==> src/rtl/lut_mult_pkg.sv <==
// Shared types and widths for the LUT constant multiplier/divider datapath.
package lut_mult_pkg;

   // Divider control states
   typedef enum logic [1:0] {
      IDLE = 2'd0,
      RUN  = 2'd1,
      DONE = 2'd2
   } state_t;

   localparam int DIV_W   = 16;  // dividend / quotient width
   localparam int NIB_W   = 4;   // one quotient digit
   localparam int ENT_W   = 12;  // table entry and {r, nibble} width
   localparam int REM_W   = 8;   // partial remainder width
   localparam int CNT_W   = 2;   // digit counter width
   localparam int NUM_ENT = 16;  // number of constant multiples k*A_CONST

endpackage

==> src/rtl/lut_digit_select.sv <==
// One radix-16 long-division step: picks the largest digit k with
// k*A_CONST <= v and returns the leftover v - k*A_CONST.
module lut_digit_select
   import lut_mult_pkg::*;
#(
   parameter int A_CONST = 2
) (
   input  logic [ENT_W-1:0] v,
   output logic [NIB_W-1:0] k,
   output logic [REM_W-1:0] r_next
);

   logic [NUM_ENT-1:0] fits;
   logic [REM_W-1:0]   entry_lo [NUM_ENT];

   // Multiple table: every entry is a constant, so each compare is a
   // comparator against a fixed value. Only the low byte of the chosen
   // entry is needed for the subtraction because the true difference is
   // always below A_CONST <= 255.
   generate
      for (genvar gi = 0; gi < NUM_ENT; gi++) begin : g_entry
         localparam logic [ENT_W-1:0] ENTRY = ENT_W'(gi * A_CONST);
         if (gi == 0) begin : g_zero
            assign fits[gi] = 1'b1;
         end else begin : g_cmp
            assign fits[gi] = (v >= ENTRY);
         end
         assign entry_lo[gi] = ENTRY[REM_W-1:0];
      end
   endgenerate

   // Priority select: fits[] is thermometer-coded, highest set index wins
   always_comb begin
      k = '0;
      for (int j = 0; j < NUM_ENT; j++) begin
         if (fits[j]) begin
            k = NIB_W'(j);
         end
      end
   end

   // Remainder modulo 256 is exact since the real difference is < A_CONST
   assign r_next = v[REM_W-1:0] - entry_lo[k];

endmodule

==> src/rtl/lut_const_divider.sv <==
// Sequential divide-by-constant: one quotient nibble per clock, MSB first,
// with valid/ready handshakes on the dividend and result sides.
module lut_const_divider
   import lut_mult_pkg::*;
#(
   parameter int A_CONST = 2
) (
   input  logic             clk,
   input  logic             rst,
   input  logic             in_valid,
   output logic             in_ready,
   input  logic [DIV_W-1:0] C_in,
   output logic             out_valid,
   input  logic             out_ready,
   output logic [DIV_W-1:0] Q,
   output logic [REM_W-1:0] R,
   output logic             exact
);

   generate
      if (A_CONST < 1 || A_CONST > 255) begin : g_bad_const
         $error("lut_const_divider: A_CONST must be in 1..255");
      end
   endgenerate

   state_t           state_reg;
   state_t           state_next;
   logic [DIV_W-1:0] dividend_reg;
   logic [DIV_W-1:0] q_reg;
   logic [REM_W-1:0] r_reg;
   logic [REM_W-1:0] r_next;
   logic [CNT_W-1:0] cnt_reg;
   logic [NIB_W-1:0] nibble;
   logic [NIB_W-1:0] k;
   logic [ENT_W-1:0] v;
   logic             load;
   logic             step;

   assign nibble = dividend_reg[{cnt_reg, 2'b00} +: NIB_W];
   assign v      = {r_reg, nibble};

   lut_digit_select #(
      .A_CONST(A_CONST)
   ) u_digit (
      .v      (v),
      .k      (k),
      .r_next (r_next)
   );

   // State register
   always_ff @(posedge clk) begin
      if (rst) begin
         state_reg <= IDLE;
      end else begin
         state_reg <= state_next;
      end
   end

   // Next state and handshake strobes; outputs depend on state only
   always_comb begin
      state_next = state_reg;
      in_ready   = 1'b0;
      out_valid  = 1'b0;
      load       = 1'b0;
      step       = 1'b0;
      case (state_reg)
         IDLE: begin
            in_ready = 1'b1;
            if (in_valid) begin
               load       = 1'b1;
               state_next = RUN;
            end
         end
         RUN: begin
            step = 1'b1;
            if (cnt_reg == '0) begin
               state_next = DONE;
            end
         end
         DONE: begin
            out_valid = 1'b1;
            if (out_ready) begin
               state_next = IDLE;
            end
         end
         default: state_next = IDLE;
      endcase
   end

   // Dividend, quotient, remainder and digit counter
   always_ff @(posedge clk) begin
      if (rst) begin
         dividend_reg <= '0;
         q_reg        <= '0;
         r_reg        <= '0;
         cnt_reg      <= '0;
      end else if (load) begin
         dividend_reg <= C_in;
         q_reg        <= '0;
         r_reg        <= '0;
         cnt_reg      <= CNT_W'(3);
      end else if (step) begin
         q_reg   <= {q_reg[DIV_W-NIB_W-1:0], k};
         r_reg   <= r_next;
         cnt_reg <= cnt_reg - CNT_W'(1);
      end
   end

   assign Q     = q_reg;
   assign R     = r_reg;
   assign exact = (r_reg == '0);

endmodule

==> config.mk <==
export PLATFORM = asap7
export DESIGN_NAME = lut_const_divider
export DESIGN_NICKNAME = d
export VERILOG_FILES = /design/src/rtl/lut_mult_pkg.sv /design/src/rtl/lut_digit_select.sv /design/src/rtl/lut_const_divider.sv
export SDC_FILE = /design/constraint.sdc
export NUM_CORES = 1
export LEC_CHECK = 0
export ABC_AREA = 1
export BUFFER_PORTS_ARGS = -buffer_cell BUFx2_ASAP7_75t_R
export CAP_MARGIN = 20
export CORE_UTILIZATION = 30
export CORNER = TC
export CTS_BUF_LIST = BUFx16f_ASAP7_75t_R
export CTS_CLUSTER_DIAMETER = 15
export DETAILED_ROUTE_END_ITERATION = 10
export PLACE_DENSITY = 0.61
export SLEW_MARGIN = 20
export SYNTH_ARGS = -nofsm -noshare
export SYNTH_HDL_FRONTEND = slang
export SYNTH_HIERARCHICAL = 1
export SYNTH_MINIMUM_KEEP_SIZE = 0
export SYNTH_SLANG_ARGS = --single-unit
==> constraint.sdc <==
# times in ps, capacitances in fF
create_clock -name clk -period 298 [get_ports clk]
set_input_delay 59.6 -clock clk [delete_from_list [all_inputs] [get_ports clk]]
set_output_delay 59.6 -clock clk [all_outputs]
set_load 1 [all_outputs]
==> results.ini, run 1 <==
[run_status]
status=completed

[die]
start_util_pct=30.4
fp.dieArea_um2=166
die_x_um=12.9
dieHeight_um=12.9
rows=40
coreArea_um2=117
io_pins=47

[clocking]
numCtsBuffers=5
clock_latency_ps=41
cts_tree=done
cts_htree_levels=2
clock_sinks=44
hold_buffers=0
clk_pin_slew_ps=12
clockBufferDepth=2
root_buffer=BUFx16f

[place]
io_buffers=46
gp_congestion=0.512
place_area_um2=40.7
dpl.hpwl_um=473

[sta]
worst_pin_slew_ps=165
finalSetupViolCount=0
fin_hold_ws_ps=44.1
fmax_mhz=3360
rsz0062_at_grt=yes
fin_crit_ps=298
fin_crit_sh_pct=99.9
fin_skew_ps=3.07
max_slew_margin_pct=48.6
hold_viol=0
timing.final.max_slew_violations=0

[pwr]
p_seq_share_pct=37.1
power_frac_clock_pct=35.8
switching_share_pct=30.3
p_sw_w=0.000160
ir_worst_vdd_v=0.00446
p_per_area_nw_per_um2=12400
p_leak_nw=38.2
power_frac_comb_pct=27.0
cellInternalPower_w=0.000368
finalPower_w=0.000528

[critical_path]
cp_max_fo=5
cp-end-kind=register
required_ps=320
startpoint_type=register
arrival_ps=319
critPathKind=reg2reg
r2r_cells=10

[routing]
drt-pass1-iter-count=2
first_iter_violations=45
ant_nets=0
drt-wirelength-per-cell_um=1.46
post-route-drc-count=0
drt_wl_total_um=617
vias=2359
post_drt_via_cell_ratio=5.59

[synth]
ys_types=26
syn_area_um2=35.7
synth_nets=313
ys_seq_area_share_pct=36.0
synth-seq-cells=44
syn_inst=293
syn_avg_cell_area_um2=0.122
ys_warn_count=33

[global_route]
grt_max_degree=27
grt_first_pass_wirelength_mm=1.02
grt_pass1_vias=2284
grt.total_usage_pct=4.64
overflow=0

[cells_and_area]
n_antenna_cell=0
fin_util_pct=36.4
drive_above_1_share_pct=26.6
nets=361
syn2layout_area_growth_pct=19.5
fin_area_um2=42.6
num-fill-cells=589

[min_path]
hp-class=in2reg
min_path_cells=3

[run]
maxCapViolCount=0

## layer usage
| layer | part of all wire [%] | vias to the layer above | GRT usage, % | wire length (µm) |
|---|---|---|---|---|
| M1 | - | 1020 | - | - |
| M2 | 44 | 1221 | 11.0 | 273 |
| M3 | 45 | 99 | 8.72 | 275 |
| M4 | 8.4 | 19 | 2.00 | 52 |
| M5 | 2.6 | 0 | 1.04 | 16 |
| M6 | 0 | 0 | 0 | 0 |
| M7 | 0 | - | 0 | 0 |
## path summary, 6_finish.rpt
kind                            slack [ps]               startpoint                             to
worst max-delay path                   0.4  cnt_reg[0]$_SDFFE_PP0P_              R[7]$_SDFFE_PP0P_
worst min-delay path                    44                 C_in[15]  dividend_reg[15]$_SDFFE_PP0P_
worst max register to register         0.4  cnt_reg[0]$_SDFFE_PP0P_              R[7]$_SDFFE_PP0P_
worst min register to register          66        Q[2]$_SDFFE_PP0P_              Q[2]$_SDFFE_PP0P_
## cell families after synthesis
family / share of synthesized area [%]
AO/OA/AOI/OAI: 29.4
AND/OR/NAND/NOR: 21.3
buffers and inverters: 11.0
flip-flops: 36.0
XOR/XNOR: 2.25
## power groups by stage
stage,combinational (W),clock (W),sequential (W)
2_1_floorplan,0.000126,0,0.000199
3_3_place_gp,0.000142,0,0.000201
3_5_place_dp,0.000143,0,0.000201
4_1_cts,0.000143,0.000191,0.000196
5_1_grt,0.000150,0.000197,0.000197
6_report,0.000143,0.000189,0.000196
## cell usage after synthesis, drive strengths merged
library cell,instances,area [µm²]
OAI22,1,0.146
OAI21,7,0.816
OR2,1,0.117
AOI22,4,0.583
AO21,36,3.15
OA21,2,0.204
XOR2,4,0.642
AOI21,48,5.60
DFFHQN,44,12.8
AND2,6,0.525
AND4,2,0.204
BUF,17,1.78
NOR2,11,1.02
INV,46,2.14
NAND2,61,5.57
OR3,1,0.0875
XNOR2,1,0.160
AND3,1,0.0875
## layout make-up
type	count	area (µm²)	area share, %
multi-input cells	186	19.0	44.6
flip-flops and latches	44	12.8	30.1
repair buffers	58	4.46	10.5
well taps	80	2.33	5.47
inverters	46	2.17	5.10
clock buffers	5	1.60	3.76
clock inverters	3	0.190	0.445
## stage by stage
stage,cells,worst slack (ps),TNS [ps]
after detailed placement,413,5.44,0
after floorplan,293,1.73,0
final,422,0.441,0
after CTS,421,0.642,0
after global routing,422,-11.9,-36.0
after global placement,413,8.83,0
## worst max-delay path, stage by stage, from the launching register on
cell,delay [ps]
DFFHQNx1,56
BUFx3,29
AND2x4,20
AO21x1,23
OAI21x1,18
NAND2x1,19
OAI22x1,35
AOI21x1,17
XOR2x2,36
NAND2x1,10
AOI21x1,13
## repair_timing
item | 4_1_cts | 5_1_grt
setup buffers | 0 | 1
endpoints found under the hold margin | 0 | 0
gates resized for setup | 0 | 1
setup endpoints to repair | 0 | 4
## placed cells by master, fill, tap and decap left out, drive strengths merged, types with 2 or more instances in the layout
master	netlist	routed
OA21	2	2
NOR2	11	11
XOR2	4	4
NAND2	61	61
AND2	6	6
BUF	17	63
AO21	36	36
DFFHQN	44	44
INV	46	49
OAI21	7	7
AOI22	4	4
AND4	2	2
AOI21	48	48
Power figures use the tool's default switching activity.
==> inputs of run 2 (changes only) <==
--- a/config.mk
+++ b/config.mk
@@ -5,7 +5,6 @@
 export SDC_FILE = /design/constraint.sdc
 export NUM_CORES = 1
 export LEC_CHECK = 0
-export ABC_AREA = 1
 export BUFFER_PORTS_ARGS = -buffer_cell BUFx2_ASAP7_75t_R
 export CAP_MARGIN = 20
 export CORE_UTILIZATION = 30
@@ -13,7 +12,7 @@
 export CTS_BUF_LIST = BUFx16f_ASAP7_75t_R
 export CTS_CLUSTER_DIAMETER = 15
 export DETAILED_ROUTE_END_ITERATION = 10
-export PLACE_DENSITY = 0.61
+export PLACE_DENSITY = 0.62
 export SLEW_MARGIN = 20
 export SYNTH_ARGS = -nofsm -noshare
 export SYNTH_HDL_FRONTEND = slang
==> run 2 against run 1 <==
  * Clock-buffer cell count stayed put
  * Sequential share of layout area up 3.6 points
  * Routed wire length is 3.9% lower
  * Worst hold slack worse by 16 ps
==> results.ini, run 2 <==
[sta]
timing.setup.tns_ps=0  ; unchanged
fin_skew_ps=3.21  ; was 3.07 ps
rsz0062_at_grt=no  ; was yes
timing.final.max_slew_violations=0  ; unchanged
fin_crit_sh_pct=97.1  ; was 99.9%
setup_slack_ps=8.65  ; was 0.441 ps
fmax_mhz=3460  ; was 3360 MHz
fin_crit_ps=289  ; was 298 ps
hold_viol=0  ; unchanged
fin_hold_ws_ps=28.4  ; was 44.1 ps
finalSetupViolCount=0  ; unchanged
worst_pin_slew_ps=89.8  ; was 165 ps
max_slew_margin_pct=71.9  ; was 48.6%

[routing]
drt-wirelength-per-cell_um=1.62  ; was 1.46 µm
top_layer=M5  ; unchanged
ant_nets=0  ; unchanged
m4WireLength_um=51  ; was 52 µm
wl_m2_um=257  ; was 273 µm
drt_wl_total_um=593  ; was 617 µm
post-route-drc-count=0  ; unchanged
drt-pass1-iter-count=3  ; was 2
post_drt_via_cell_ratio=6.17  ; was 5.59
first_iter_violations=83  ; was 45
vias=2257  ; was 2,359
wl_m3_um=276  ; was 275 µm

[run]
maxCapViolCount=0  ; unchanged

[die]
io_pins=47  ; unchanged
fp.dieArea_um2=149  ; was 166 µm²
rows=37  ; was 40
coreArea_um2=101  ; was 117 µm²
die_x_um=12.2  ; was 12.9 µm
start_util_pct=30.9  ; was 30.4%
dieHeight_um=12.2  ; was 12.9 µm

[cells_and_area]
final_cell_mix=BUFx2, OA211x2, DFFHQNx1  ; was NAND2x1, AOI21x1, BUFx2
n_antenna_cell=0  ; unchanged
num-fill-cells=493  ; was 589
syn2layout_area_growth_pct=21.4  ; was 19.5%
nets=311  ; was 361
fin_util_pct=37.5  ; was 36.4%
final_common_cell=BUFx2  ; was NAND2x1
drive_above_1_share_pct=46.9  ; was 26.6%

[global_route]
overflow=0  ; unchanged
grt.total_usage_pct=5.02  ; was 4.64%
grt_first_pass_wirelength_um=998  ; was 1.02 mm
grt_max_degree=33  ; was 27
grt_pass1_vias=2162  ; was 2,284

[clocking]
clockBufferDepth=2  ; unchanged
clk_pin_slew_ps=11  ; was 12 ps
root_buffer=BUFx16f  ; unchanged
cts_tree=done  ; unchanged
cts_resized=0  ; unchanged
clock_latency_ps=41  ; about the same
cts_setup_buffers=0  ; unchanged
cts_htree_levels=2  ; unchanged
hold_buffers=0  ; unchanged
numCtsBuffers=5  ; unchanged
clock_sinks=44  ; unchanged

[critical_path]
critPathKind=reg2reg  ; unchanged
cp-end-kind=register  ; unchanged
r2r_cells=8  ; was 10
required_ps=333  ; was 320 ps
startpoint_type=register  ; unchanged
arrival_ps=324  ; was 319 ps
cp_max_fo=10  ; was 5

[place]
io_buffers=46  ; unchanged
dpl.hpwl_um=438  ; was 473 µm
pre_cts_ws_ps=12.1  ; was 5.44 ps
gp_congestion=0.508  ; was 0.512

[synth]
synth-compound-area-share_pct=28.7  ; was 29.4%
synth_common_cells=OA211x2, DFFHQNx1, INVx1, AO21x1, NAND2x1  ; was NAND2x1, AOI21x1, DFFHQNx1, INVx1, AO21x1
synth-seq-cells=44  ; unchanged
yosys.area_share.simple_pct=17.7  ; was 21.3%
ys_types=27  ; was 26
synth-async-reset-ratio_pct=0  ; unchanged
synth_comb_area_leader=compound AO/OA/AOI/OAI gates  ; unchanged
syn_inst=245  ; was 293
ys_warn_count=33  ; unchanged
syn_area_um2=31.3  ; was 35.7 µm²
synthXorXnorAreaFrac_pct=2.05  ; was 2.25%
synth_top_area_share_pct=40.9  ; was 36.0%
synth_nets=265  ; was 313
ys_seq_area_share_pct=40.9  ; was 36.0%
synth.most_common_cell=OA211x2  ; was NAND2x1
synth_top_cell_by_area=DFFHQNx1  ; unchanged
synthFlopType=DFFHQNx1  ; unchanged
syn_avg_cell_area_um2=0.128  ; was 0.122 µm²
synth.area.top_cells=DFFHQNx1, OA211x2, AO21x1  ; was DFFHQNx1, AOI21x1, NAND2x1
synth_fa_ha_area_share_pct=0  ; unchanged

[pwr]
p_leak_nw=34.9  ; was 38.2 nW
p_per_area_nw_per_um2=14600  ; was 12,400 nW/µm²
ir_worst_vdd_v=0.00512  ; was 0.00446 V

[run_status]
status=completed  ; unchanged

[min_path]
min_path_cells=2  ; was 3
hp-class=in2reg  ; unchanged

## run 2: path summary, 6_finish.rpt
kind | start | endpoint | slack [ps]
max | cnt_reg[0]$_SDFFE_PP0P_ | R[7]$_SDFFE_PP0P_ | 9
min | rst | state_reg[0]$_SDFFE_PP0P_ | 28
max reg2reg | cnt_reg[0]$_SDFFE_PP0P_ | R[7]$_SDFFE_PP0P_ | 9
min reg2reg | Q[9]$_SDFFE_PP0P_ | Q[13]$_SDFFE_PP0P_ | 78
## run 2: cell families (layout without fill, tap and decap cells)
family	count (synthesis)	count (layout)
AOI/OAI and AO/OA	84	84
xor gates and xnor gates	4	4
and+or+nand+nor	59	59
DFF	44	44
buffers and inverters	54	101
## run 2: metrics by stage
stage | power, W | cells | instance area, µm²
floorplan | 0.000346 | 245 | 31.4
global placement | 0.000372 | 358 | 36.3
detailed placement | 0.000372 | 358 | 36.3
CTS | 0.000558 | 366 | 38.1
global route | 0.000572 | 366 | 38.1
finish | 0.000554 | 366 | 38.1
## run 2: critical path, stage by stage (launching register included)
cell and delay, ps:
DFFHQNx1 61, BUFx6f 27, NAND2x1 9, OA211x2 35
AO21x2 33, AND4x1 24, OR3x1 35, AO22x2 28
OA211x2 30
## run 2: final cells by class
cell class | instances | area [µm²] | area share (%)
inverter | 36 | 1.60 | 4.21
tap | 74 | 2.16 | 5.67
clock inverter | 3 | 0.175 | 0.460
clock buffer | 5 | 1.60 | 4.21
timing repair buffer | 57 | 4.43 | 11.6
multi-input combinational | 147 | 15.3 | 40.1
sequential | 44 | 12.8 | 33.7
## run 2: routing by layer
metal / vias to the layer above / GRT usage [%]
M4: 19 / 2.27
M2: 1208 / 11.8
M3: 98 / 9.55
M6: 0 / 0
M7: - / 0
M1: 932 / -
M5: 0 / 0.940
## run 2: power breakdown
part	total (W)	switching (W)	internal, W	leakage [nW]
Combinational	0.000154	0.0000704	0.0000838	22.4
Sequential	0.000213	0.0000114	0.000202	9.86
Clock	0.000187	0.0000686	0.000118	2.71
Total	0.000554	0.000150	0.000404	34.9
==> inputs of run 3 (changes only) <==
--- a/config.mk
+++ b/config.mk
@@ -16,6 +16,4 @@
 export SLEW_MARGIN = 20
 export SYNTH_ARGS = -nofsm -noshare
 export SYNTH_HDL_FRONTEND = slang
-export SYNTH_HIERARCHICAL = 1
-export SYNTH_MINIMUM_KEEP_SIZE = 0
 export SYNTH_SLANG_ARGS = --single-unit
==> run 3 against run 2 <==
  * First-iteration DRC count fell by 9.6%
  * Final area is 1.8% lower
  * Core utilization up 0.98 points
  * Global-route usage is essentially flat
  * Clock-buffer cell count is the same
  * Clock skew is 0.56 ps lower
  * Routed wire length up 0.51%
  * Sequential power fell by 2%
  * Area after synthesis down 3.4%
  * Critical path type unchanged
  * Critical endpoint unchanged
  * Largest cell class unchanged
==> results.ini, run 3 <==
[critical_path]
critPathKind=reg2reg  ; unchanged
r2r_end=R[7]$_SDFFE_PP0P_  ; unchanged
cp_max_fo=7  ; was 10
required_ps=335  ; was 333 ps
startpoint=cnt_reg[1]$_SDFFE_PP0P_  ; was cnt_reg[0]$_SDFFE_PP0P_
cp_slowest_stage_delay_ps=63  ; was 61 ps
r2r_cells=7  ; was 8
path_cells=BUFx6f, NAND2x1, OA211x2, OA222x2, AO221x2, OR4x1, AND3x2  ; was BUFx6f, NAND2x1, OA211x2, AO21x2, AND4x1, OR3x1, AO22x2, OA211x2
arrival_ps=324  ; about the same
cp.buffers_inverters=1  ; unchanged
startpoint_type=register  ; unchanged
reg2reg_slack_ps=11  ; was 9 ps
path_delay_family=compound AO/OA/AOI/OAI gates  ; unchanged
worst_path_max_delay_cell=DFFHQNx1  ; unchanged
cp-end-kind=register  ; unchanged
r2r_start=cnt_reg[1]$_SDFFE_PP0P_  ; was cnt_reg[0]$_SDFFE_PP0P_
path_depth=7  ; was 8
crit_end=R[7]$_SDFFE_PP0P_  ; unchanged

[sta]
fin_crit_ps=287  ; was 289 ps
timing.final.max_slew_violations=0  ; unchanged
fin_skew_ps=2.65  ; was 3.21 ps
fmax_mhz=3480  ; was 3460 MHz
finalSetupViolCount=0  ; unchanged
hold_viol=0  ; unchanged
fin_hold_ws_ps=36.7  ; was 28.4 ps
max_slew_margin_pct=67.8  ; was 71.9%
fin_crit_sh_pct=96.3  ; was 97.1%
worst_pin_slew_ps=103  ; was 89.8 ps

[routing]
drt-pass1-iter-count=2  ; was 3
post_drt_via_cell_ratio=6.04  ; was 6.17
first_iter_violations=75  ; was 83
post-route-drc-count=0  ; unchanged
drt_wl_total_um=596  ; was 593 µm
vias=2180  ; was 2,257
drt-wirelength-per-cell_um=1.65  ; was 1.62 µm
ant_nets=0  ; unchanged

[synth]
ys_seq_area_share_pct=42.4  ; was 40.9%
synth_nets=254  ; was 265
synthFlopType=DFFHQNx1  ; unchanged
syn_area_um2=30.3  ; was 31.3 µm²
ys_types=29  ; was 27
synth.most_common_cell=DFFHQNx1  ; was OA211x2
syn_avg_cell_area_um2=0.129  ; was 0.128 µm²
synth.area.top_cells=DFFHQNx1, OA211x2, NAND2x1  ; was DFFHQNx1, OA211x2, AO21x1
synth-async-reset-ratio_pct=0  ; unchanged
synthXorXnorAreaFrac_pct=2.12  ; was 2.05%
synth_comb_area_leader=compound AO/OA/AOI/OAI gates  ; unchanged
synth-seq-cells=44  ; unchanged
synth_top_cell_by_area=DFFHQNx1  ; unchanged
syn_inst=234  ; was 245
synth_fa_ha_area_share_pct=0  ; unchanged
synth_common_cells=DFFHQNx1, OA211x2, INVx1, NAND2x1, OR3x1  ; was OA211x2, DFFHQNx1, INVx1, AO21x1, NAND2x1
ys_warn_count=1  ; was 33
yosys.area_share.simple_pct=20.3  ; was 17.7%
synth-compound-area-share_pct=24.6  ; was 28.7%
synth_top_area_share_pct=42.4  ; was 40.9%

[clocking]
clockBufferDepth=2  ; unchanged
cts_setup_buffers=0  ; unchanged
cts_htree_levels=2  ; unchanged
hold_buffers=0  ; unchanged
clk_pin_slew_ps=12  ; was 11 ps
numCtsBuffers=5  ; unchanged
clock_latency_ps=41  ; about the same
cts_tree=done  ; unchanged
clock_sinks=44  ; unchanged
root_buffer=BUFx16f  ; unchanged
cts_resized=0  ; unchanged

[run]
maxCapViolCount=0  ; unchanged

[pwr]
p_per_area_nw_per_um2=14000  ; was 14,600 nW/µm²
p_leak_nw=34.5  ; was 34.9 nW
ir_worst_vdd_v=0.00581  ; was 0.00512 V
finalPower_w=0.000524  ; was 0.000554 W

[cells_and_area]
final_cell_mix=BUFx2, DFFHQNx1, OA211x2  ; was BUFx2, OA211x2, DFFHQNx1
syn2layout_area_growth_pct=23.5  ; was 21.4%
final_cells=361  ; was 366
fin_area_um2=37.4  ; was 38.1 µm²
final_common_cell=BUFx2  ; unchanged
n_antenna_cell=0  ; unchanged
nets=308  ; was 311
drive_above_1_share_pct=49.1  ; was 46.9%

[place]
dpl.hpwl_um=448  ; was 438 µm
place_area_um2=35.2  ; was 36.3 µm²
gp_congestion=0.527  ; was 0.508
dpl.cell_count=348  ; was 358
io_buffers=46  ; unchanged

[die]
rows=36  ; was 37
die_x_um=12.0  ; was 12.2 µm
fp.dieArea_um2=145  ; was 149 µm²
coreArea_um2=97.1  ; was 101 µm²
start_util_pct=31.2  ; was 30.9%
io_pins=47  ; unchanged
dieHeight_um=12.0  ; was 12.2 µm

[global_route]
grt_first_pass_wirelength_um=955  ; was 998 µm
grt.total_usage_pct=4.98  ; was 5.02%
grt_pass1_vias=2000  ; was 2,162
overflow=0  ; unchanged
grt_max_degree=23  ; was 33

[min_path]
hp-class=in2reg  ; unchanged

[run_status]
status=completed  ; unchanged

[run 3: cell types whose count changed after synthesis, moves of 4 or more]
cell and delta:
OAI21x1 -5, OA21x2 +5, AND3x1 +4, BUFx6f -4, OR2x2 +6, AO21x1 -19, OA211x2 -6
[run 3: power by group]
| part | internal (W) | switching [W] |
|---|---|---|
| combinational | 0.0000686 | 0.0000601 |
| sequential | 0.000199 | 0.00000894 |
| clock | 0.000118 | 0.0000695 |
| total | 0.000386 | 0.000138 |
[run 3: how the worst min path moves through the flow]
| stage | startpoint | end | slack (ps) | cells after the start |
|---|---|---|---|---|
| 2_1_floorplan | rst | state_reg[0]$_SDFFE_PP0P_ | 54 | 1 |
| 3_3_place_gp | R[4]$_SDFFE_PP0P_ | R[4]$_SDFFE_PP0P_ | 73 | 2 |
| 3_5_place_dp | R[4]$_SDFFE_PP0P_ | R[4]$_SDFFE_PP0P_ | 73 | 2 |
| 4_1_cts | rst | state_reg[0]$_SDFFE_PP0P_ | 38 | 2 |
| 5_1_grt | rst | state_reg[0]$_SDFFE_PP0P_ | 39 | 2 |
| 6_report | rst | state_reg[0]$_SDFFE_PP0P_ | 37 | 2 |
[run 3: kinds of logic (layout without fill, tap and decap cells)]
family,Yosys count,in the layout
AO/OA/AOI/OAI,65,65
XOR/XNOR,4,4
buffers and inverters,52,107
flip-flops,44,44
AND/OR/NAND/NOR,69,69
[run 3: layer usage]
metal	up-vias	wire [µm]	GRT usage, %
M7	-	0	0
M6	0	0	0
M5	0	11	0.926
M4	16	57	2.47
M3	102	263	8.71
M2	1157	264	12.4
M1	905	-	-
[run 3: stage by stage]
stage	setup TNS, ps	utilization (%)	setup WS (ps)
2_1_floorplan	0	-	19.5
3_3_place_gp	0	36.2	15.0
3_5_place_dp	0	36.2	9.28
4_1_cts	0	38.1	5.59
5_1_grt	-0.459	38.5	-0.459
6_report	0	38.5	11.0
[run 3: final cells by class]
class                           count  area (µm²)
Timing Repair Buffer               61        4.77
Tap cell                           72        2.10
Sequential cell                    44        12.8
Clock buffer                        5        1.60
Inverter                           38        1.69
Multi-Input combinational cell    138        14.2
Clock inverter                      3       0.175
Fill cell                         508        59.7
